==> src/rtl/axis_msg_streamer_if.sv <==
// AXI-Stream handshake bundle between the message streamer and its downstream sink.
// The master drives data/valid/last; the slave returns ready.
interface axis_msg_streamer_if #(
   parameter int unsigned WIDTH = 8
) ();
   logic [WIDTH-1:0] data;
   logic             valid;
   logic             last;
   logic             ready;

   modport master (
      output data,
      output valid,
      output last,
      input  ready
   );

   modport slave (
      input  data,
      input  valid,
      input  last,
      output ready
   );
endinterface

==> src/rtl/axis_msg_streamer.sv <==
// AXI-Stream packet source: streams a loaded message buffer with last on the final beat,
// optionally looping packets until a stop request lands on a packet boundary.
module axis_msg_streamer #(
   parameter  int unsigned WIDTH = 8,
   parameter  int unsigned DEPTH = 16,
   localparam int unsigned AW    = $clog2(DEPTH)
) (
   input  logic                 clk,
   input  logic                 rst,
   input  logic                 load_en_i,
   input  logic [AW-1:0]        load_addr_i,
   input  logic [WIDTH-1:0]     load_data_i,
   input  logic [AW:0]          msg_len_i,
   input  logic                 repeat_mode_i,
   input  logic                 start_i,
   input  logic                 stop_i,
   axis_msg_streamer_if.master  m_axis,
   output logic                 busy_o,
   output logic                 done_o,
   output logic                 load_err_o,
   output logic [15:0]          pkt_cnt_o
);

   localparam logic [AW:0] DepthLen = (AW+1)'(DEPTH);

   typedef enum logic [0:0] {StIdle, StStream} state_e;

   state_e           state_q, state_d;
   logic [WIDTH-1:0] mem_q [DEPTH];
   logic [AW-1:0]    idx_q, idx_d;
   logic [AW:0]      len_q, len_d;
   logic             rep_q, rep_d;
   logic             stop_pend_q, stop_pend_d;
   logic [WIDTH-1:0] data_q, data_d;
   logic             valid_q, valid_d;
   logic             last_q, last_d;
   logic             done_q, done_d;
   logic             load_err_q, load_err_d;
   logic [15:0]      pkt_cnt_q, pkt_cnt_d;

   logic             wr_en;
   logic             start_ok;
   logic             hs;
   logic             pkt_end;
   logic             wrap;
   logic [AW:0]      eff_len;
   logic [AW-1:0]    idx_nxt;
   logic [WIDTH-1:0] head_word;

   assign wr_en    = load_en_i && (state_q == StIdle);
   assign start_ok = start_i && (state_q == StIdle);
   assign hs       = valid_q && m_axis.ready;
   assign pkt_end  = (state_q == StStream) && hs && last_q;
   // A stop arriving on the final handshake still makes this packet the last one.
   assign wrap     = pkt_end && rep_q && !stop_pend_q && !stop_i;
   assign eff_len  = (msg_len_i > DepthLen) ? DepthLen : msg_len_i;
   assign idx_nxt  = idx_q + AW'(1);
   // Same-edge write to address 0 must be visible in the first beat.
   assign head_word = (wr_en && (load_addr_i == '0)) ? load_data_i : mem_q[0];

   always_ff @(posedge clk or posedge rst) begin
      if (rst) begin
         for (int i = 0; i < int'(DEPTH); i++) begin
            mem_q[i] <= '0;
         end
      end else if (wr_en) begin
         mem_q[load_addr_i] <= load_data_i;
      end
   end

   always_ff @(posedge clk or posedge rst) begin
      if (rst) begin
         state_q <= StIdle;
      end else begin
         state_q <= state_d;
      end
   end

   always_comb begin
      state_d = state_q;
      unique case (state_q)
         StIdle: begin
            if (start_ok && (eff_len != '0)) begin
               state_d = StStream;
            end
         end
         StStream: begin
            if (pkt_end && !wrap) begin
               state_d = StIdle;
            end
         end
         default: state_d = StIdle;
      endcase
   end

   always_comb begin
      idx_d       = idx_q;
      len_d       = len_q;
      rep_d       = rep_q;
      stop_pend_d = stop_pend_q;
      data_d      = data_q;
      valid_d     = valid_q;
      last_d      = last_q;
      done_d      = 1'b0;
      load_err_d  = load_err_q;
      pkt_cnt_d   = pkt_cnt_q;

      if (start_ok) begin
         load_err_d = 1'b0;
      end else if (load_en_i && (state_q == StStream)) begin
         load_err_d = 1'b1;
      end

      unique case (state_q)
         StIdle: begin
            stop_pend_d = 1'b0;
            if (start_ok) begin
               len_d = eff_len;
               rep_d = repeat_mode_i;
               idx_d = '0;
               if (eff_len == '0) begin
                  done_d = 1'b1;
               end else begin
                  valid_d = 1'b1;
                  data_d  = head_word;
                  last_d  = (eff_len == (AW+1)'(1));
               end
            end
         end
         StStream: begin
            if (stop_i && rep_q) begin
               stop_pend_d = 1'b1;
            end
            if (hs) begin
               if (last_q) begin
                  pkt_cnt_d = pkt_cnt_q + 16'd1;
                  idx_d     = '0;
                  if (wrap) begin
                     data_d = head_word;
                     last_d = (len_q == (AW+1)'(1));
                  end else begin
                     valid_d     = 1'b0;
                     last_d      = 1'b0;
                     done_d      = 1'b1;
                     stop_pend_d = 1'b0;
                  end
               end else begin
                  idx_d  = idx_nxt;
                  data_d = mem_q[idx_nxt];
                  last_d = ((AW+1)'(idx_q) + (AW+1)'(2)) == len_q;
               end
            end
         end
         default: ;
      endcase
   end

   always_ff @(posedge clk or posedge rst) begin
      if (rst) begin
         idx_q       <= '0;
         len_q       <= '0;
         rep_q       <= 1'b0;
         stop_pend_q <= 1'b0;
         data_q      <= '0;
         valid_q     <= 1'b0;
         last_q      <= 1'b0;
         done_q      <= 1'b0;
         load_err_q  <= 1'b0;
         pkt_cnt_q   <= '0;
      end else begin
         idx_q       <= idx_d;
         len_q       <= len_d;
         rep_q       <= rep_d;
         stop_pend_q <= stop_pend_d;
         data_q      <= data_d;
         valid_q     <= valid_d;
         last_q      <= last_d;
         done_q      <= done_d;
         load_err_q  <= load_err_d;
         pkt_cnt_q   <= pkt_cnt_d;
      end
   end

   assign m_axis.data  = data_q;
   assign m_axis.valid = valid_q;
   assign m_axis.last  = last_q;
   assign busy_o       = (state_q == StStream);
   assign done_o       = done_q;
   assign load_err_o   = load_err_q;
   assign pkt_cnt_o    = pkt_cnt_q;

endmodule

==> src/flat_wrapper.sv <==
// flat-port wrapper written by rule: the top's interface ports become plain ports
module axis_msg_streamer_flat 
#(
   parameter  int unsigned WIDTH = 8,
   parameter  int unsigned DEPTH = 16,
   localparam int unsigned AW    = $clog2(DEPTH)
)
  (clk, rst, load_en_i, load_addr_i, load_data_i, msg_len_i, repeat_mode_i, start_i, stop_i, busy_o, done_o, load_err_o, pkt_cnt_o, m_axis_data, m_axis_valid, m_axis_last, m_axis_ready);
  axis_msg_streamer_if #(.WIDTH(WIDTH)) m_axis_i ();
  input  logic clk;
  input  logic rst;
  input  logic load_en_i;
  input  logic [AW-1:0] load_addr_i;
  input  logic [WIDTH-1:0] load_data_i;
  input  logic [AW:0] msg_len_i;
  input  logic repeat_mode_i;
  input  logic start_i;
  input  logic stop_i;
  output logic busy_o;
  output logic done_o;
  output logic load_err_o;
  output logic [15:0] pkt_cnt_o;
  output wire logic [$bits(m_axis_i.data)-1:0] m_axis_data;
  output wire logic [$bits(m_axis_i.valid)-1:0] m_axis_valid;
  output wire logic [$bits(m_axis_i.last)-1:0] m_axis_last;
  input wire logic [$bits(m_axis_i.ready)-1:0] m_axis_ready;
  assign m_axis_data = m_axis_i.data;
  assign m_axis_valid = m_axis_i.valid;
  assign m_axis_last = m_axis_i.last;
  assign m_axis_i.ready = m_axis_ready;
  axis_msg_streamer #(.WIDTH(WIDTH), .DEPTH(DEPTH)) u_core (.clk(clk), .rst(rst), .load_en_i(load_en_i), .load_addr_i(load_addr_i), .load_data_i(load_data_i), .msg_len_i(msg_len_i), .repeat_mode_i(repeat_mode_i), .start_i(start_i), .stop_i(stop_i), .m_axis(m_axis_i), .busy_o(busy_o), .done_o(done_o), .load_err_o(load_err_o), .pkt_cnt_o(pkt_cnt_o));
endmodule
==> config.mk <==
export PLATFORM = asap7
export DESIGN_NAME = axis_msg_streamer_flat
export DESIGN_NICKNAME = d
export VERILOG_FILES = /design/src/rtl/axis_msg_streamer_if.sv /design/src/rtl/axis_msg_streamer.sv /design/src/flat_wrapper.sv
export SDC_FILE = /design/constraint.sdc
export NUM_CORES = 1
export LEC_CHECK = 0
export BUFFER_PORTS_ARGS = -buffer_cell BUFx2_ASAP7_75t_R
export CAP_MARGIN = 20
export CELL_PAD_IN_SITES_DETAIL_PLACEMENT = 1
export CELL_PAD_IN_SITES_GLOBAL_PLACEMENT = 2
export CORE_ASPECT_RATIO = 1.2
export CORE_MARGIN = 2.5
export CORE_UTILIZATION = 39
export CORNER = WC
export CTS_CLUSTER_SIZE = 12
export DETAILED_ROUTE_END_ITERATION = 16
export PLACE_DENSITY = 0.8
export SLEW_MARGIN = 0
export SYNTH_ARGS = -nofsm -noshare
export SYNTH_HDL_FRONTEND = slang
export SYNTH_SLANG_ARGS = --single-unit
==> constraint.sdc <==
# times in ps, capacitances in fF
create_clock -name clk -period 975 [get_ports clk]
set_input_delay 195 -clock clk [delete_from_list [all_inputs] [get_ports clk]]
set_output_delay 195 -clock clk [all_outputs]
set_load 1 [all_outputs]
==> metrics.yaml, run 1 <==
detailed_routing:
  vias_per_cell: 7.32
  antenna_left: 0
  wirelength_um: 3270
  highest_layer: "M5"
  wl_m3_um: 1630
  dr.pass1.iters: 4
  drt_iter0_drc: 253
  dr_wl_m4_um: 221
  m2_length_um: 1320
  wire_per_inst_um: 2.72
  drcViolationCount: 0
  num_vias: 8801
pwr:
  swShare: 0.338
  power_frac_clock: 0.192
  intPower_mw: 0.483
  p_leak_nw: 1400
  pwr-share-seq: 0.385
  ir_drop_mv: 2.02
  p_per_area_nw_per_um2: 5020
  combPwrFrac: 0.423
  switchingPower_mw: 0.248
synth:
  syn-instance-count: 862
  synth_seq_area_share: 0.494
  syn_area_um2: 129
  yosysMostFrequentCell: "DFFASRHQNx1"
  async_flop_share: 1.00
  synth_seq_cells: 168
  yosysTopAreaCell: "DFFASRHQNx1"
  synthTopCellsByCount: "168 x DFFASRHQNx1, 155 x NAND2x1, 142 x OA21x2"
  synth_area_per_cell_um2: 0.150
  ys_types: 35
  ys_warn_count: 1
  synth_top_area_share: 0.494
  synth.area.top_cells: "DFFASRHQNx1 49%, OA21x2 11%, NAND2x1 11%, BUFx2 3.5%, AO21x1 3.0%"
  synth_ff_type: "DFFASRHQNx1"
layout:
  syn2layout_area_growth_pct: 12.9
  diodes: 0
  utilization: 0.447
  drive_above_1_share: 0.327
  final_net_count: 1068
  instances_no_fill: 1202
sta:
  max_slew_margin: 0.191
  fin_crit_sh: 0.667
  rsz0062_at_grt: "no"
  hold_viol: 0
  fin_skew_ps: 7.34
  worst_pin_slew_ps: 259
  period_needed_ps: 651
  fmax_ghz: 1.54
  final_max_slew_viol_count: 0
  setup-violations-final: 0
  setup-tns-final_ps: 0
cts:
  h-tree-depth: 4
  ctsLongestPathBuffers: 2
  clock-sinks: 168
  cts_setup_buffers: 0
  cts_hold_buf: 0
  tritoncts: "built"
  clockRootBuffer: "BUFx4"
  cts_resized: 0
  cts_buffers: 17
  clk_latency_ps: 128
  clkSlewWorstSetupHoldPaths_ps: 24
grt:
  grt.total_usage: 0.0731
  gr-total-overflow: 0
  grt_max_degree: 86
  grt_pass1_vias: 7853
  grt_pass1_wl_um: 4840
setup_path:
  r2r_cells: 7
  r2r_start: "u_core.idx_q[1]"
  critPathLaunch: "u_core.idx_q[1]"
  crit_arrival_ps: 742
  rr_endpoint: "u_core.m_axis.data[4]"
  cp-end-kind: "register"
  path_class: "register to register"
  ff2ff_setup_slack_ps: 324
  cp-start-kind: "register"
  cp.required_ps: 1066
  critPathCapture: "u_core.m_axis.data[4]"
  crit_path_max_fanout: 31
die:
  rows: 73
  io_pins: 53
  start_util: 0.396
  design.die.area_um2: 539
  die_h_um: 24.9
  core_area_um2: 326
  die-width_um: 21.6
worst_hold_path:
  hold_path_depth: 1
  hp-class: "register to register"
placed_design:
  place_inst: 1171
  port_buffers: 52
  dp_hpwl_um: 2260
  routabilityCongestion: 0.571
run:
  cap_violations: 0
run_status:
  status: "complete, no violations"
-- flip-flops by register name (all words and copies together), names as in the netlist --
signal               cells
u_core.mem_q           128
u_core.pkt_cnt_o        16
u_core.m_axis.data       8
u_core.len_q             5
u_core.idx_q             4
u_core.busy_o            1
u_core.done_o            1
u_core.load_err_o        1
u_core.m_axis.last       1
u_core.m_axis.valid      1
u_core.rep_q             1
u_core.stop_pend_q       1
-- worst min-delay path by stage --
| stage | startpoint | slack, ps | endpoint |
|---|---|---|---|
| 2_1_floorplan | u_core.mem_q[24] | 80 | u_core.mem_q[24] |
| 3_3_place_gp | u_core.mem_q[24] | 85 | u_core.mem_q[24] |
| 3_5_place_dp | u_core.mem_q[24] | 85 | u_core.mem_q[24] |
| 4_1_cts | u_core.mem_q[24] | 88 | u_core.mem_q[24] |
| 5_1_grt | u_core.mem_q[24] | 91 | u_core.mem_q[24] |
| 6_report | u_core.mem_q[24] | 88 | u_core.mem_q[24] |
-- layer usage --
layer / track usage / vias up
M7: 0 / -
M6: 0 / 0
M2: 0.171 / 5196
M5: 0.0214 / 0
M1: - / 3138
M4: 0.0143 / 61
M3: 0.149 / 406
-- power by group through the flow --
stage | registers (mW) | logic [mW] | clock network [mW]
after floorplan | 0.275 | 0.269 | 0
after global placement | 0.285 | 0.308 | 0
after detailed placement | 0.285 | 0.309 | 0
after CTS | 0.282 | 0.310 | 0.142
after global routing | 0.286 | 0.324 | 0.147
final | 0.282 | 0.309 | 0.140
-- final cells by class --
class	count	area [µm²]
well taps	146	4.26
repair buffers	59	4.37
fillers	2037	180
tie cells	168	7.35
multi-input cells	571	58.1
flip-flops and latches	168	63.7
clock buffers	27	4.90
clock inverters	4	0.350
inverters	59	2.67
-- cell usage in the layout (no fill, tap or decap), drive strengths merged, types with 3 or more instances in the layout --
cell type  Yosys  final
NOR2          11     11
OA211         28     28
AND4           5      5
INV           59     63
OR4            9      9
OA22           3      3
OR2            9      9
AOI21          5      5
AO32           8      8
OA21         142    142
BUF           63     86
DFFASRHQN    168    168
OAI21         17     17
OR3           26     26
AND3          14     14
OR5            6      6
AO21          44     44
AOI211         5      5
TIEHI          1    168
OA222         10     10
XNOR2         17     17
AND2          40     40
NAND2        155    155
OAI22          5      5
-- critical path: stages (launching register included) --
cell and delay, ps:
DFFASRHQNx1 99, BUFx2 108, NOR3x1 138, OR3x1 73, OA211x2 59, OR4x1 56
OA211x2 56, OAI22x1 22
-- metrics by stage --
stage / power [mW] / hold WS (ps) / setup WS, ps / area [µm²]
2_1_floorplan: 0.544 / 79.6 / 391 / 136
3_3_place_gp: 0.593 / 85.4 / 339 / 140
3_5_place_dp: 0.594 / 85.5 / 334 / 140
4_1_cts: 0.735 / 87.8 / 330 / 146
5_1_grt: 0.757 / 91.1 / 309 / 146
6_report: 0.732 / 87.7 / 324 / 146
-- logic make-up after synthesis --
family | share of synthesized area
AOI/OAI and AO/OA | 0.236
buffers and inverters | 0.0557
xor gates and xnor gates | 0.0225
and+or+nand+nor | 0.192
other | 0.000339
DFF | 0.494
Note: power is estimated with default switching activity, not from simulation.
==> run 2: changes to the inputs <==
==> constraint.sdc (replaced) <==
# times in ps, capacitances in fF
create_clock -name clk -period 580 [get_ports clk]
set_input_delay 116 -clock clk [delete_from_list [all_inputs] [get_ports clk]]
set_output_delay 116 -clock clk [all_outputs]
set_load 1 [all_outputs]
==> run 2 against run 1 <==
Compared with the run above: critical path depth down 1; non-clock buffer count up 16; flip-flop and latch count unchanged; register-to-register slack worse by 290 ps; total power up 67%; clock skew up 3.0 ps; global-route usage down 0.17 points; sequential share of layout area down 0.34 points; design area up 0.78%; via count up 2.4%; combinational power up 72%.
==> metrics.yaml, run 2 (synthesis gave the netlist of run 1 again) <==
sta:
  holdWs_ps: 20.9  # -66.8 ps
  hold_viol: 0  # unchanged
  fin_skew_ps: 10.4  # +3.05 ps
  worst_pin_slew_ps: 248  # -10.8 ps
  worst_slack_ps: 38.9  # -285 ps
  setup-tns-final_ps: 0  # unchanged
  rsz0062_at_grt: "no"
  fin_crit_sh: 0.933  # +0.266
  period_needed_ps: 541  # -110 ps
  max_slew_margin: 0.225  # +0.0338
  fmax_ghz: 1.85  # +20%
  setup-violations-final: 0  # unchanged
  final_max_slew_viol_count: 0  # unchanged
setup_path:
  critPathCapture: "u_core.pkt_cnt_o[15]"
  r2r_start: "u_core.m_axis.last"
  critPathLaunch: "u_core.m_axis.last"
  ff2ff_setup_slack_ps: 39  # -285 ps
  cp.required_ps: 676  # -390 ps
  crit_path_max_fanout: 7  # -77%
  rr_endpoint: "u_core.pkt_cnt_o[15]"
  cp-start-kind: "register"
  crit_arrival_ps: 637  # -105 ps
  r2r_cells: 6  # -1
  path_class: "register to register"
  cp-end-kind: "register"
grt:
  grt_pass1_wl_um: 4760  # -1.7%
  grtUsagem4: 0.0183  # +0.00393
  gr-total-overflow: 0  # unchanged
  grt_pass1_vias: 8017  # +2.1%
  m2_usage: 0.161  # -0.0105
  grt_max_degree: 69  # -20%
  m3_usage: 0.150  # +0.00115
  grt.total_usage: 0.0714  # -0.00170
  globalRoute.busiestLayer: "M2"
pwr:
  combPwrFrac: 0.436  # +0.013
  p_per_area_nw_per_um2: 8300  # +65%
  intPower_mw: 0.800  # +66%
  ir_drop_mv: 3.75  # +86%
  swShare: 0.343  # +0.00444
  p_leak_nw: 1420  # +1.7%
  power_frac_clock: 0.180  # -0.012
  switchingPower_mw: 0.418  # +69%
  pwr-share-seq: 0.384  # about the same
detailed_routing:
  dr.pass1.iters: 3  # -1
  drcViolationCount: 0  # unchanged
  wire_per_inst_um: 2.62  # -3.5%
  num_vias: 9008  # +2.4%
  vias_per_cell: 7.40  # +1.0%
  wirelength_um: 3190  # -2.3%
  drt_iter0_drc: 180  # -29%
  antenna_left: 0  # unchanged
die:
  die_h_um: 24.9  # unchanged
  io_pins: 53  # unchanged
  start_util: 0.396  # unchanged
  rows: 73  # unchanged
  die-width_um: 21.6  # unchanged
  core_area_um2: 326  # unchanged
  design.die.area_um2: 539  # unchanged
placed_design:
  dp_hpwl_um: 2250  # -0.65%
  port_buffers: 52  # unchanged
  routabilityCongestion: 0.571  # about the same
  place_area_um2: 142  # +1.1%
  place_ws_ps: 28.1  # -306 ps
layout:
  drive_above_1_share: 0.337  # +0.0100
  utilization: 0.451  # +0.00349
  max_flop_register: "u_core.mem_q"
  largest_reg_flops: 128  # unchanged
  syn2layout_area_growth_pct: 13.8
  stdcell_area_um2: 147  # +0.78%
  diodes: 0  # unchanged
  final_cell_mix: "168 x DFFASRHQNx1, 168 x TIEHIx1, 155 x NAND2x1"
  fillers: 2071  # +1.7%
  final_net_count: 1084  # +1.5%
cts:
  cts_setup_buffers: 0  # unchanged
  clk_latency_ps: 132  # +3 ps
  ctsLongestPathBuffers: 2  # unchanged
  clkSlewWorstSetupHoldPaths_ps: 25  # about the same
  clockRootBuffer: "BUFx4"
  cts_resized: 0  # unchanged
  clock-sinks: 168  # unchanged
  tritoncts: "built"
  cts_buffers: 17  # unchanged
  h-tree-depth: 4  # unchanged
  cts_hold_buf: 0  # unchanged
run:
  cap_violations: 0  # unchanged
worst_hold_path:
  hp-class: "input pin to asynchronous set/reset pin"
run_status:
  status: "complete, no violations"
## run 2: power groups by stage
stage                     combinational, mW  sequential, mW  clock [mW]
after CTS                             0.532           0.468       0.223
after global routing                  0.557           0.474       0.231
after floorplan                       0.452           0.462           0
after detailed placement              0.530           0.473           0
after global placement                0.526           0.474           0
final                                 0.531           0.468       0.220
## run 2: through the flow
step | cells | power [mW]
3_3_place_gp | 1187 | 1.00
2_1_floorplan | 1029 | 0.914
5_1_grt | 1218 | 1.26
3_5_place_dp | 1187 | 1.00
4_1_cts | 1218 | 1.22
6_report | 1218 | 1.22
## run 2: layout make-up
class                           count  area [µm²]  area share
Clock buffer                       21        3.97      0.0270
Multi-Input combinational cell    571        58.1       0.396
Tap cell                          146        4.26      0.0290
Tie cell                          168        7.35      0.0500
Clock inverter                     10       0.860     0.00586
Timing Repair Buffer               75        5.93      0.0404
Inverter                           59        2.67      0.0182
Sequential cell                   168        63.7       0.434
## run 2: worst min path at each step
stage | from | end
2_1_floorplan | u_core.mem_q[24] | u_core.mem_q[24]
3_5_place_dp | u_core.mem_q[24] | u_core.mem_q[24]
6_report | rst | u_core.mem_q[107]
4_1_cts | msg_len_i[4] | u_core.len_q[0]
5_1_grt | rst | u_core.mem_q[107]
3_3_place_gp | u_core.mem_q[24] | u_core.mem_q[24]
## run 2: worst max-delay path, stage by stage (launching register included)
cell         delay (ps)
DFFASRHQNx1          93
OR2x2                46
OR5x1               104
OR5x1                89
OR5x1                92
OR3x1                60
XNOR2x1              22
## run 2: routing by layer
metal  vias to the layer above  wire length (µm)  share of wire
M1                        3170                 -              -
M6                           0                 1        0.00031
M3                         402              1630           0.51
M7                           -                 0              0
M2                        5380              1260           0.39
M4                          54               229          0.072
M5                           2                77          0.024
==> run 3: changes to the inputs <==
--- a/config.mk
+++ b/config.mk
@@ -11,11 +11,11 @@
 export CELL_PAD_IN_SITES_GLOBAL_PLACEMENT = 2
 export CORE_ASPECT_RATIO = 1.2
 export CORE_MARGIN = 2.5
-export CORE_UTILIZATION = 39
+export CORE_UTILIZATION = 46
 export CORNER = WC
 export CTS_CLUSTER_SIZE = 12
 export DETAILED_ROUTE_END_ITERATION = 16
-export PLACE_DENSITY = 0.8
+export PLACE_DENSITY = 0.89
 export SLEW_MARGIN = 0
 export SYNTH_ARGS = -nofsm -noshare
 export SYNTH_HDL_FRONTEND = slang
==> constraint.sdc (replaced) <==
# times in ps, capacitances in fF
create_clock -name clk -period 680 [get_ports clk]
set_input_delay 136 -clock clk [delete_from_list [all_inputs] [get_ports clk]]
set_output_delay 136 -clock clk [all_outputs]
set_load 1 [all_outputs]
==> run 3 against run 2 <==
Compared with the run above: design area decreased by 0.18%; total power is 14% lower; sequential power shrank 15%; largest power group unchanged; wire length shrank 3.4%; flip-flop and latch count unchanged; clock skew shrank 2.1 ps; critical endpoint is now u_core.m_axis.data[4]; non-clock buffer count is 8 lower; clock power decreased by 8%; critical path type unchanged; worst setup slack improved by 55 ps.
==> metrics.yaml, run 3 (synthesis gave the netlist of run 1 again) <==
cts:
  cts_buffers: 17  # unchanged
  clockRootBuffer: "BUFx4"
  clkSlewWorstSetupHoldPaths_ps: 26  # about the same
  cts_setup_buffers: 0  # unchanged
  cts_resized: 0  # unchanged
  ctsLongestPathBuffers: 2  # unchanged
  cts_hold_buf: 0  # unchanged
  clock-sinks: 168  # unchanged
  clk_latency_ps: 129  # -2 ps
  tritoncts: "built"
  h-tree-depth: 4  # unchanged
sta:
  setup-tns-final_ps: 0  # unchanged
  fin_skew_ps: 8.28  # -2.11 ps
  fmax_ghz: 1.71  # -7.6%
  max_slew_margin: 0.193  # -0.0313
  hold_viol: 0  # unchanged
  final_max_slew_viol_count: 0  # unchanged
  rsz0062_at_grt: "no"
  holdWs_ps: 34.9  # +14.0 ps
  fin_crit_sh: 0.861  # -0.0715
  setup-violations-final: 0  # unchanged
  worst_pin_slew_ps: 258  # +10.0 ps
  period_needed_ps: 586  # +44.7 ps
die:
  rows: 67  # -8.2%
  start_util: 0.468  # +0.0722
  design.die.area_um2: 474  # -12%
  die-width_um: 20.3  # -6.1%
  die_h_um: 23.3  # -6.3%
  io_pins: 53  # unchanged
  core_area_um2: 275  # -15%
detailed_routing:
  wl_m3_um: 1620  # -0.62%
  wire_per_inst_um: 2.57  # -1.8%
  dr_wl_m4_um: 221  # -3.5%
  vias_per_cell: 7.43  # +0.46%
  antenna_left: 0  # unchanged
  m2_length_um: 1180  # -6.0%
  wirelength_um: 3090  # -3.4%
  drt_iter0_drc: 236  # +31%
  num_vias: 8908  # -1.1%
  drcViolationCount: 0  # unchanged
  dr.pass1.iters: 4  # +1
layout:
  max_flop_register: "u_core.mem_q"
  largest_reg_flops: 128  # unchanged
  syn2layout_area_growth_pct: 13.6
  stdcell_area_um2: 147  # -0.18%
  final_cell_mix: "168 x DFFASRHQNx1, 168 x TIEHIx1, 155 x NAND2x1"
  drive_above_1_share: 0.332  # -0.00436
  final_net_count: 1076  # -0.74%
  diodes: 0  # unchanged
setup_path:
  crit_arrival_ps: 677  # +40 ps
  crit_path_max_fanout: 27  # +20
  cp.required_ps: 771  # +95 ps
  cp-start-kind: "register"
  cp-end-kind: "register"
  path_class: "register to register"
placed_design:
  dp_hpwl_um: 2160  # -3.8%
  port_buffers: 52  # unchanged
  routabilityCongestion: 0.570  # -0.16%
  place_area_um2: 141  # -0.79%
worst_hold_path:
  hp-class: "input pin to asynchronous set/reset pin"
run_status:
  status: "complete, no violations"
grt:
  grt.total_usage: 0.0788  # +0.00744
  grt_max_degree: 64  # -7.2%
  grt_pass1_wl_um: 4680  # -1.6%
  grt_pass1_vias: 8103  # +1.1%
  gr-total-overflow: 0  # unchanged
pwr:
  p_per_area_nw_per_um2: 7160  # -14%
  p_leak_nw: 1420  # -0.35%
  ir_drop_mv: 2.87  # -24%
run:
  cap_violations: 0  # unchanged
run 3: worst paths after layout:
check                                 start               endpoint  slack (ps)  cells past startpoint
min in group clk                    start_i      u_core.load_err_o          46                      3
max reg2reg                 u_core.idx_q[2]  u_core.m_axis.data[4]          94                      7
min reg2reg                u_core.mem_q[24]       u_core.mem_q[24]          84                      1
max                         u_core.idx_q[2]  u_core.m_axis.data[4]          94                      7
max in group asynchronous               rst       u_core.mem_q[56]         452                      3
min                                     rst      u_core.load_err_o          35                      2
run 3: critical path: stages, from the launching register on:
cell         delay [ps]
DFFASRHQNx1          94
BUFx2                96
INVx1               110
AND2x2               74
AND2x2               38
OR4x1                56
OA211x2              56
OAI22x1              21
run 3: layout make-up:
type                    instances  area [µm²]
multi-input cells             571        58.1
flip-flops and latches        168        63.7
inverters                      59        2.67
clock inverters                12        1.71
fillers                      1817         129
repair buffers                 67        5.16
clock buffers                  20        3.98
well taps                     134        3.91
tie cells                     168        7.35
run 3: where the power goes:
part	internal (mW)	switching [mW]	leakage, nW	total (mW)
sequential	0.339	0.0586	470	0.398
combinational	0.241	0.208	845	0.449
clock	0.105	0.0970	105	0.202
run 3: per-layer routing:
layer,share of wire,track usage,vias to the layer above
M3,0.52,0.170,477
M7,0,0,-
M1,-,-,3154
M4,0.072,0.0163,48
M5,0.020,0.0174,0
M2,0.38,0.177,5229
M6,0,0,0
run 3: stage by stage:
stage,power (mW),setup slack (ps),utilization,std cells
finish,1.05,94.3,0.532,1199
global placement,0.847,106,0.511,1167
CTS,1.05,96.0,0.532,1199
global route,1.08,74.2,0.532,1199
floorplan,0.780,131,-,1029
detailed placement,0.850,101,0.511,1167
